==> src/rtl/pmt_pkg.sv <==
// rtl/pmt_pkg.sv - shared state encoding and constants for the PMT time-bin sequencer
package pmt_pkg;

    localparam int CNT_W_DEF   = 8;
    localparam int BIN_W_DEF   = 32;
    localparam int NBIN_W_DEF  = 16;

    // Shortest usable bin: a 1-cycle bin would leave no cycle between clears
    localparam int MIN_BIN_LEN = 2;

    typedef enum logic [1:0] {
        ST_IDLE  = 2'd0,
        ST_RUN   = 2'd1,
        ST_DRAIN = 2'd2,
        ST_DONE  = 2'd3
    } state_e;

endpackage

==> src/rtl/pmt_bin_timer.sv <==
// rtl/pmt_bin_timer.sv - bin-length up counter with terminal-count pulse
module pmt_bin_timer
    import pmt_pkg::*;
#(
    parameter int BIN_W = BIN_W_DEF
) (
    input  logic             clk,
    input  logic             resetn,
    input  logic             clear,
    input  logic             en,
    input  logic [BIN_W-1:0] len,
    output logic             tc
);

    logic [BIN_W-1:0] cnt_q;
    logic [BIN_W-1:0] cnt_d;

    // Count 0..len-1 while enabled; tc marks the last cycle of the bin
    always_comb begin
        tc    = en && (cnt_q == (len - BIN_W'(1)));
        cnt_d = cnt_q;
        if (clear) begin
            cnt_d = '0;
        end else if (en) begin
            cnt_d = tc ? '0 : (cnt_q + BIN_W'(1));
        end
    end

    // Counter register
    always_ff @(posedge clk) begin
        if (!resetn) begin
            cnt_q <= '0;
        end else begin
            cnt_q <= cnt_d;
        end
    end

endmodule

==> src/rtl/pmt_timebin_sequencer.sv <==
// rtl/pmt_timebin_sequencer.sv - run-controlled PMT time-bin scheduler with tagged sample stream
module pmt_timebin_sequencer
    import pmt_pkg::*;
#(
    parameter int CNT_W  = CNT_W_DEF,
    parameter int BIN_W  = BIN_W_DEF,
    parameter int NBIN_W = NBIN_W_DEF
) (
    input  logic                    clk,
    input  logic                    reset,
    input  logic [BIN_W-1:0]        cfg_bin_len,
    input  logic [NBIN_W-1:0]       cfg_num_bins,
    input  logic                    start,
    input  logic                    abort,
    input  logic [CNT_W-1:0]        pmt_count,
    output logic                    cnt_clear,
    output logic [NBIN_W+CNT_W-1:0] out_data,
    output logic                    out_valid,
    input  logic                    out_ready,
    output logic                    busy,
    output logic                    done,
    output logic                    overflow,
    output logic                    LED
);

    state_e                  state_q, state_d;
    logic [BIN_W-1:0]        bin_len_q, bin_len_d;
    logic [NBIN_W-1:0]       num_bins_q, num_bins_d;
    logic [NBIN_W-1:0]       bin_idx_q, bin_idx_d;
    logic                    cnt_clear_q, cnt_clear_d;
    logic [NBIN_W+CNT_W-1:0] out_data_q, out_data_d;
    logic                    out_valid_q, out_valid_d;
    logic                    overflow_q, overflow_d;
    logic                    led_q, led_d;
    logic                    timer_clear;
    logic                    timer_en;
    logic                    bin_tc;

    pmt_bin_timer #(
        .BIN_W (BIN_W)
    ) u_timer (
        .clk    (clk),
        .resetn (reset),
        .clear  (timer_clear),
        .en     (timer_en),
        .len    (bin_len_q),
        .tc     (bin_tc)
    );

    // Run FSM, bin bookkeeping and single-stage output register
    always_comb begin
        state_d     = state_q;
        bin_len_d   = bin_len_q;
        num_bins_d  = num_bins_q;
        bin_idx_d   = bin_idx_q;
        cnt_clear_d = 1'b0;
        out_data_d  = out_data_q;
        out_valid_d = out_valid_q;
        overflow_d  = overflow_q;
        led_d       = led_q;
        timer_clear = 1'b0;
        timer_en    = (state_q == ST_RUN);

        if (out_valid_q && out_ready) begin
            out_valid_d = 1'b0;
        end

        case (state_q)
            ST_IDLE: begin
                if (start && !abort) begin
                    bin_len_d   = (cfg_bin_len < BIN_W'(MIN_BIN_LEN)) ? BIN_W'(MIN_BIN_LEN) : cfg_bin_len;
                    num_bins_d  = cfg_num_bins;
                    overflow_d  = 1'b0;
                    bin_idx_d   = '0;
                    timer_clear = 1'b1;
                    if (cfg_num_bins == '0) begin
                        state_d = ST_DONE;
                    end else begin
                        state_d     = ST_RUN;
                        cnt_clear_d = 1'b1;
                    end
                end
            end
            ST_RUN: begin
                if (abort) begin
                    state_d     = ST_IDLE;
                    out_valid_d = 1'b0;
                end else if (bin_tc) begin
                    cnt_clear_d = 1'b1;
                    led_d       = ~led_q;
                    bin_idx_d   = bin_idx_q + NBIN_W'(1);
                    // A sample still waiting on a stalled sink wins; the new one is lost
                    if (!out_valid_q || out_ready) begin
                        out_data_d  = {bin_idx_q, pmt_count};
                        out_valid_d = 1'b1;
                    end else begin
                        overflow_d = 1'b1;
                    end
                    if (bin_idx_q == (num_bins_q - NBIN_W'(1))) begin
                        state_d = ST_DRAIN;
                    end
                end
            end
            ST_DRAIN: begin
                if (abort) begin
                    state_d     = ST_IDLE;
                    out_valid_d = 1'b0;
                end else if (!out_valid_q || out_ready) begin
                    state_d = ST_DONE;
                end
            end
            ST_DONE: begin
                state_d = ST_IDLE;
            end
            default: begin
                state_d = ST_IDLE;
            end
        endcase
    end

    // State and output registers
    always_ff @(posedge clk) begin
        if (!reset) begin
            state_q     <= ST_IDLE;
            bin_len_q   <= BIN_W'(MIN_BIN_LEN);
            num_bins_q  <= '0;
            bin_idx_q   <= '0;
            cnt_clear_q <= 1'b0;
            out_data_q  <= '0;
            out_valid_q <= 1'b0;
            overflow_q  <= 1'b0;
            led_q       <= 1'b0;
        end else begin
            state_q     <= state_d;
            bin_len_q   <= bin_len_d;
            num_bins_q  <= num_bins_d;
            bin_idx_q   <= bin_idx_d;
            cnt_clear_q <= cnt_clear_d;
            out_data_q  <= out_data_d;
            out_valid_q <= out_valid_d;
            overflow_q  <= overflow_d;
            led_q       <= led_d;
        end
    end

    assign cnt_clear = cnt_clear_q;
    assign out_data  = out_data_q;
    assign out_valid = out_valid_q;
    assign overflow  = overflow_q;
    assign LED       = led_q;
    assign busy      = (state_q == ST_RUN) || (state_q == ST_DRAIN);
    assign done      = (state_q == ST_DONE);

endmodule
==> config.mk <==
export PLATFORM = asap7
export DESIGN_NAME = pmt_timebin_sequencer
export DESIGN_NICKNAME = d
export VERILOG_FILES = /design/src/rtl/pmt_pkg.sv /design/src/rtl/pmt_bin_timer.sv /design/src/rtl/pmt_timebin_sequencer.sv
export SDC_FILE = /design/constraint.sdc
export NUM_CORES = 1
export LEC_CHECK = 0
export BUFFER_PORTS_ARGS = -buffer_cell BUFx3_ASAP7_75t_R
export CAP_MARGIN = 10
export CORE_MARGIN = 1
export CORE_UTILIZATION = 35
export CORNER = BC
export DETAILED_ROUTE_END_ITERATION = 7
export PLACE_DENSITY_LB_ADDON = 0.08
export SLEW_MARGIN = 20
export SYNTH_ARGS = -nofsm -noshare
export SYNTH_HDL_FRONTEND = slang
export SYNTH_SLANG_ARGS = --single-unit
==> constraint.sdc <==
# times in ps, capacitances in fF
create_clock -name clk -period 465 [get_ports clk]
set_clock_uncertainty 15 [all_clocks]
set_input_delay 93 -clock clk [delete_from_list [all_inputs] [get_ports clk]]
set_output_delay 93 -clock clk [all_outputs]
set_load 1 [all_outputs]
==> impl_metrics.yaml, run 1 <==
route:
  firstDrtPassIters: 4
  drc_errors: 0
  routed_wl_um: 2788
  wl_per_cell_um: 2.528
  vias: 8470
  vias_per_cell: 7.679
  drt_iter0_drc: 152
  ant_nets: 0
timing:
  worst_slack_ps: 54.60
  finalSetupViolCount: 0
  max_clock_freq_mhz: 2437
  timing.final.crit_period_ps: 410.4
  final-hold-violation-count: 0
  slew_headroom_pct: 59.22
  worst_pin_slew_ps: 130.5
  fin_crit_sh_pct: 88.26
  slew_viol_final: 0
  finalSetupTns_ps: 0
  rsz0062_at_grt: "false"
synthesis:
  synthTopCellsByArea: "DFFHQNx1 32%, OA211x2 6.2%, NAND2x1 5.8%"
  avgSynthCellArea_um2: 0.1288
  synth_top_area_share_pct: 31.59
  ys_seq_area_share_pct: 31.59
  synth.net_count: 964
  ys_types: 45
  synthCells: 903
  synth_top_flop_cell: "DFFHQNx1"
  yosysWarnings: 1
  ys_ff_latch: 126
  syn_area_um2: 116.3
  synth_top_cell_by_area: "DFFHQNx1"
  async_flop_share_pct: 0
floorplan:
  pin_count: 91
  initial_core_util_pct: 35.32
  die_h_um: 20.23
  core-area_um2: 329.2
  rows: 67
  die_x_um: 20.23
  die_area_um2: 409.1
clock_network:
  cts_tree: "built"
  cts.sinks: 126
  clock_latency_ps: 64
  cts-root-buf: "BUFx4"
  clk_path_buf_depth: 2
  htreeDepth: 4
  cts_resized: 0
  clk_pin_slew_ps: 13
  postCtsSetupBuffers: 0
  cts_inserted_buffers: 17
  cts_hold_buf: 0
final_layout:
  fin_cells: 1103
  area_delta_synth_final_pct: 10.88
  n_antenna_cell: 0
  final.fill_count: 1648
  mostFrequentLayoutCells: "126 x DFFHQNx1, 94 x BUFx3, 77 x NAND2x1"
  design_area_um2: 128.9
  multi_input_area_um2: 71.75
  final_common_cell: "DFFHQNx1"
  fin_nets: 1017
  seq_area_um2: 36.74
  drive_above_1_share_pct: 39.11
worst_setup_path:
  cp.required_ps: 508
  cp-end-kind: "flip-flop"
  worstSetupStartpointType: "flip-flop"
  crit_type: "reg2reg"
  crit_fanout: 31
  startpoint: "bin_len_q[10]"
  r2r_start: "bin_len_q[10]"
  reg2reg_depth: 8
  critPathCapture: "u_timer.cnt_q[14]"
  rrSetupSlack_ps: 55
  r2r_end: "u_timer.cnt_q[14]"
  cp_data_arrival_time_ps: 454
global_routing:
  grt_start_max_net_pins: 59
  track_usage_pct: 8.318
  grt_pass1_wl_um: 4220
  grt_pass1_vias: 7525
  overflow: 0
placed_design:
  io_buffers: 90
  gp_congestion: 0.5695
  post_dp_cell_area_um2: 123.5
  dp.cells: 1071
  pre_cts_slack_ps: 56.36
  dp_hpwl_um: 2066
power:
  peakVddDrop_v: 0.002509
  power.leakage_nw: 87.89
  finalPower_mw: 1.209
  p_per_area_mw_per_mm2: 9377
run:
  cap_violations: 0
hold_path:
  hold_class: "in2reg"
status:
  status: "finished, final reports clean"
-- logic make-up after synthesis --
| kind of cell | Yosys count | share of synthesized area, % |
|---|---|---|
| AND/OR/NAND/NOR | 383 | 31.63 |
| AO/OA/AOI/OAI | 194 | 19.42 |
| flip-flops | 126 | 31.59 |
| buffers and inverters | 123 | 6.720 |
| XOR/XNOR | 77 | 10.63 |
-- how the worst min path moves through the flow --
stage	start	endpoint	cells past startpoint
2_1_floorplan	overflow	overflow	2
3_3_place_gp	out_data[10]	out_data[10]	3
3_5_place_dp	out_data[23]	out_data[23]	3
4_1_cts	cfg_bin_len[0]	bin_len_q[0]	2
5_1_grt	abort	out_valid	2
6_report	abort	out_valid	2
-- metrics by stage --
| step | hold slack (ps) | util (%) |
|---|---|---|
| finish | 29.90 | 39.17 |
| global placement | 33.25 | 37.51 |
| global route | 26.63 | 39.17 |
| floorplan | 32.10 | - |
| detailed placement | 33.31 | 37.51 |
| CTS | 27.10 | 39.17 |
-- metal layers --
metal  GRT usage, %  vias up  wire [µm]
M6                0        0          0
M1                -     3354          -
M3            14.21      337       1173
M7                0        -          0
M4            2.342       55        177
M5            1.566        2         46
M2            22.67     4722       1390
-- critical path: stages (launching register included) --
cell and delay, ps:
DFFHQNx1 55, AND4x1 50, AND4x1 50, AND4x2 40, XNOR2x2 26, OR5x1 34, OR3x2 33, OA211x2 55
AND2x2 32
-- power breakdown --
part / internal (mW) / switching (mW)
sequential: 0.432 / 0.0287
combinational: 0.136 / 0.123
clock: 0.291 / 0.197
-- sequential cells by signal, indices dropped and copies added (netlist names) --
name / flops
state_q: 2
u_timer.cnt_q: 32
bin_len_q: 32
out_data: 24
LED: 1
out_valid: 1
cnt_clear: 1
bin_idx_q: 16
num_bins_q: 16
overflow: 1
-- layout make-up --
| cell class | instances | area share, % |
|---|---|---|
| sequential | 126 | 28.49 |
| clock buffer | 22 | 3.550 |
| multi-input combinational | 654 | 55.64 |
| tap | 134 | 3.030 |
| timing repair buffer | 95 | 6.490 |
| inverter | 62 | 2.103 |
| clock inverter | 10 | 0.6897 |
-- Yosys cell counts (2+ instances only) --
library cell	number
OA21x2	16
AND3x1	62
NOR2x1	15
BUFx3	12
AND4x1	48
AND2x2	52
NAND3x1	10
AO21x2	5
XNOR2x2	39
OR3x1	37
AO221x1	3
XOR2x2	37
AO32x1	5
AO211x2	3
INVx1	62
BUFx2	42
OA22x2	2
NOR3x1	2
OA211x2	62
AND5x1	10
AO22x1	5
OR5x1	20
AO31x2	3
BUFx6f	6
AO21x1	43
OR2x2	23
AOI211x1	4
OR4x1	21
AOI22x1	4
AND5x2	2
DFFHQNx1	126
OAI21x1	19
AOI21x1	15
NAND2x1	77
(Power assumes the default switching activity.)
==> run 2, diff against run 1 <==
RECOVER_POWER = 50   (was unset)
==> run 2 against run 1 <==
  * Register-to-register slack hardly changed
  * Final area is 0.41% lower
  * Critical path type unchanged
  * Largest cell class unchanged
  * Critical path depth stayed put
  * Clock-buffer cell count stayed put
  * Via count is 0.11% higher
  * Routed wire length hardly changed
  * Fmax is 0.10% higher
  * Non-clock buffer count stayed put
  * Combinational power hardly changed
  * Power is 0.13% higher
  * Cell count stayed put
==> impl_metrics.yaml, run 2 (synthesis results as in run 1) <==
worst_setup_path:
  startpoint: "bin_len_q[10]"
  crit_type: "reg2reg"
  r2r_start: "bin_len_q[10]"
  rrSetupSlack_ps: 55
  cp.required_ps: 508
  slowest_stage: "DFFHQNx1"
  critPathCapture: "u_timer.cnt_q[14]"
  cpMostUsedCell: "AND4x1"
  cp_data_arrival_time_ps: 453
  crit_fanout: 31
  worstSetupStartpointType: "flip-flop"
  crit_buf_inv: 0
  cpPeakStageDelay_ps: 55
  reg2reg_depth: 8
  crit_cells: 8
  crit_family: "simple AND/OR/NAND/NOR gates"
  crit_chain: "AND4x1 > AND4x1 > AND4x2 > XNOR2x2 > OR5x1 > OR3x2 > OA211x2 > AND2x2"
  r2r_end: "u_timer.cnt_q[14]"
  cp-end-kind: "flip-flop"
power:
  clkPwrFrac_pct: 40.3
  cellInternalPower_mw: 0.8617
  swShare_pct: 28.82
  pwr-share-seq_pct: 38.1
  peakVddDrop_v: 0.002517
  p_per_area_mw_per_mm2: 9428
  finalPower_mw: 1.211
  pwr-share-comb_pct: 21.6
  switching_power_mw: 0.3490
  power.leakage_nw: 86.68
route:
  firstDrtPassIters: 4
  drt_iter0_drc: 151
  ant_nets: 0
  vias: 8479
  routed_wl_um: 2790
  wl_per_cell_um: 2.529
  drc_errors: 0
  vias_per_cell: 7.687
clock_network:
  clk_path_buf_depth: 2
  cts_inserted_buffers: 17
  clk_pin_slew_ps: 13
  cts_hold_buf: 0
  clock_latency_ps: 64
  cts-root-buf: "BUFx4"
  postCtsSetupBuffers: 0
  htreeDepth: 4
  cts.sinks: 126
  cts_resized: 0
  cts_tree: "built"
timing:
  max_clock_freq_mhz: 2439
  fin_crit_sh_pct: 88.17
  slew_headroom_pct: 28.52
  finalSetupTns_ps: 0
  finalSetupViolCount: 0
  final-hold-violation-count: 0
  timing.final.crit_period_ps: 410.0
  rsz0062_at_grt: "false"
  worst_pin_slew_ps: 228.7
  slew_viol_final: 0
final_layout:
  n_antenna_cell: 0
  area_delta_synth_final_pct: 10.43
  mostFrequentLayoutCells: "126 x DFFHQNx1, 77 x NAND2x1, 64 x BUFx3"
  final_common_cell: "DFFHQNx1"
  final.fill_count: 1654
  design_area_um2: 128.4
  drive_above_1_share_pct: 39.01
  fin_nets: 1017
placed_design:
  io_buffers: 90
  dp_hpwl_um: 2066
  gp_congestion: 0.5695
  post_dp_cell_area_um2: 123.5
floorplan:
  die_x_um: 20.23
  pin_count: 91
  core-area_um2: 329.2
  rows: 67
  die_h_um: 20.23
  initial_core_util_pct: 35.32
  die_area_um2: 409.1
hold_path:
  hold_class: "in2reg"
global_routing:
  grt_pass1_vias: 7525
  grt_pass1_wl_um: 4220
  track_usage_pct: 8.318
  overflow: 0
  grt_start_max_net_pins: 59
run:
  cap_violations: 0
status:
  status: "finished, final reports clean"
run 2: power groups by stage:
| stage | Sequential [mW] | Clock, mW | Combinational [mW] |
|---|---|---|---|
| 3_5_place_dp | 0.474 | 0 | 0.260 |
| 5_1_grt | 0.463 | 0.509 | 0.274 |
| 2_1_floorplan | 0.461 | 0 | 0.237 |
| 3_3_place_gp | 0.474 | 0 | 0.260 |
| 4_1_cts | 0.461 | 0.494 | 0.260 |
| 6_report | 0.461 | 0.488 | 0.261 |
run 2: area by class of cell:
class                   instances  area (µm²)  area share, %
clock buffers                  22       4.578          3.565
clock inverters                10      0.8894         0.6926
inverters                      62       2.712          2.112
multi-input cells             654       71.73          55.86
flip-flops and latches        126       36.74          28.61
well taps                     134       3.907          3.043
repair buffers                 95       7.859          6.119
run 2: metrics by stage:
step / setup WS [ps] / instances / util (%) / hold slack, ps
final: 55.03 / 1103 / 39.01 / 29.57
after floorplan: 121.0 / 903 / - / 32.10
after detailed placement: 56.36 / 1071 / 37.51 / 33.31
after CTS: 60.05 / 1103 / 39.17 / 27.10
after global placement: 61.90 / 1071 / 37.51 / 33.25
after global routing: 45.22 / 1103 / 39.01 / 26.64
run 2: worst min-delay path by stage:
stage	start	to	cells past startpoint
final	abort	out_valid	2
after global routing	abort	out_valid	2
after CTS	cfg_bin_len[0]	bin_len_q[0]	2
after detailed placement	out_data[23]	out_data[23]	3
after global placement	out_data[10]	out_data[10]	3
after floorplan	overflow	overflow	2
run 2: layer usage:
| layer | routed length (µm) | vias to the layer above | GRT usage [%] |
|---|---|---|---|
| M1 | - | 3354 | - |
| M2 | 1397 | 4744 | 22.67 |
| M3 | 1175 | 326 | 14.21 |
| M4 | 169 | 53 | 2.342 |
| M5 | 47 | 2 | 1.566 |
| M6 | 0 | 0 | 0 |
| M7 | 0 | - | 0 |
==> run 3, diff against run 2 <==
clock period = 360 ps   (was 465 ps; I/O delays follow)
==> run 3 against run 2 <==
  * Utilization increased by 1.5 points
  * Hold slack worse by 24 ps
  * Power grew 35%
  * Die area is the same
  * Final area up 3.8%
  * Fmax up 18%
  * Cell count grew 3.8%
  * Register-to-register slack got worse by 42 ps
  * Largest power group unchanged
==> impl_metrics.yaml, run 3 (synthesis results as in run 1) <==
floorplan:
  die_x_um: 20.23
  core-area_um2: 329.2
  die_area_um2: 409.1
  initial_core_util_pct: 35.32
  pin_count: 91
  rows: 67
  die_h_um: 20.23
clock_network:
  cts-root-buf: "BUFx4"
  clock_latency_ps: 65
  cts.sinks: 126
  htreeDepth: 4
  cts_tree: "built"
  postCtsSetupBuffers: 0
  cts_resized: 0
  cts_hold_buf: 0
  clk_path_buf_depth: 2
  clk_pin_slew_ps: 13
  cts_inserted_buffers: 17
route:
  firstDrtPassIters: 3
  drc_errors: 0
  routed_wl_um: 2796
  wl_per_cell_um: 2.442
  drt_iter0_drc: 191
  vias_per_cell: 7.522
  ant_nets: 0
  vias: 8613
power:
  pwr-share-seq_pct: 35.6
  clkPwrFrac_pct: 41.8
  finalPower_mw: 1.635
  switching_power_mw: 0.4808
  p_per_area_mw_per_mm2: 12260
  peakVddDrop_v: 0.003722
  power.leakage_nw: 92.05
  swShare_pct: 29.41
  pwr-share-comb_pct: 22.7
  cellInternalPower_mw: 1.154
worst_setup_path:
  cp-end-kind: "flip-flop"
  crit_fanout: 17
  worstSetupStartpointType: "flip-flop"
  cp.required_ps: 403
  cp_data_arrival_time_ps: 390
  crit_type: "reg2reg"
final_layout:
  drive_above_1_share_pct: 41.54
  area_delta_synth_final_pct: 14.63
  final_common_cell: "DFFHQNx1"
  n_antenna_cell: 0
  fin_nets: 1059
  mostFrequentLayoutCells: "126 x DFFHQNx1, 103 x BUFx3, 77 x NAND2x1"
  seq_area_um2: 36.74
  final.fill_count: 1725
  multi_input_area_um2: 71.73
  fin_cells: 1145
timing:
  worst_pin_slew_ps: 120.5
  finalSetupTns_ps: 0
  max_clock_freq_mhz: 2882
  rsz0062_at_grt: "false"
  fin_crit_sh_pct: 96.39
  final-hold-violation-count: 0
  slew_viol_final: 0
  finalSetupViolCount: 0
  slew_headroom_pct: 62.36
  timing.final.crit_period_ps: 347.0
placed_design:
  gp_congestion: 0.5787
  io_buffers: 90
  dp.cells: 1113
  dp_hpwl_um: 2144
run:
  cap_violations: 0
global_routing:
  grt_pass1_vias: 7720
  track_usage_pct: 8.303
  grt_pass1_wl_um: 4207
  overflow: 0
  grt_start_max_net_pins: 40
hold_path:
  hold_class: "in2reg"
status:
  status: "finished, final reports clean"
-- run 3: cell count changes in the layout (fill, tap and decap cells not counted), moves of 2 or more --
cell          delta
INVx3            -4
CKINVDCx5p33     +2
INVx6            +5
BUFx24           +2
BUFx3           +39
BUFx12           -3
INVx5            -2
-- run 3: final timing paths --
| check | from | end | slack (ps) | cells after the start |
|---|---|---|---|---|
| worst max-delay path | bin_len_q[11] | u_timer.cnt_q[23] | 13 | 10 |
| worst min-delay path | cfg_bin_len[0] | bin_len_q[0] | 6 | 2 |
| worst max register to register | bin_len_q[11] | u_timer.cnt_q[23] | 13 | 10 |
| worst min register to register | out_data[23] | out_data[23] | 34 | 3 |
-- run 3: metal layers --
metal,track usage (%),up-vias,routed length (µm)
M1,-,3438,-
M2,22.62,4804,1415
M3,13.99,319,1175
M4,2.218,52,150
M5,1.945,0,55
M6,0,0,0
M7,0,-,0
-- run 3: area by class of cell --
type / instances / area share [%]
clock buffers: 20 / 3.511
well taps: 134 / 2.931
flip-flops and latches: 126 / 27.56
multi-input cells: 654 / 53.81
repair buffers: 137 / 8.673
clock inverters: 12 / 1.477
inverters: 62 / 2.034
-- run 3: per-stage QoR --
stage,util [%],cell area [µm²],setup WS (ps),hold slack [ps]
6_report,40.49,133.3,13.00,5.948
5_1_grt,40.49,133.3,4.964,2.104
4_1_cts,40.68,133.9,16.81,3.575
3_5_place_dp,38.66,127.3,19.07,33.29
3_3_place_gp,38.66,127.3,22.30,33.72
2_1_floorplan,-,116.3,15.96,32.10
-- run 3: critical path, stage by stage (launching register included) --
cell	delay, ps
DFFHQNx1	49
AND4x1	30
AND4x1	33
BUFx3	23
AOI21x1	12
OR4x1	27
OR5x1	35
OR3x2	33
OA211x2	27
BUFx3	22
AND2x2	23
-- run 3: power by group through the flow --
stage	registers, mW	clock network (mW)	logic, mW
floorplan	0.595	0	0.307
global placement	0.599	0	0.372
detailed placement	0.598	0	0.371
CTS	0.582	0.691	0.372
global route	0.583	0.708	0.387
finish	0.581	0.683	0.370
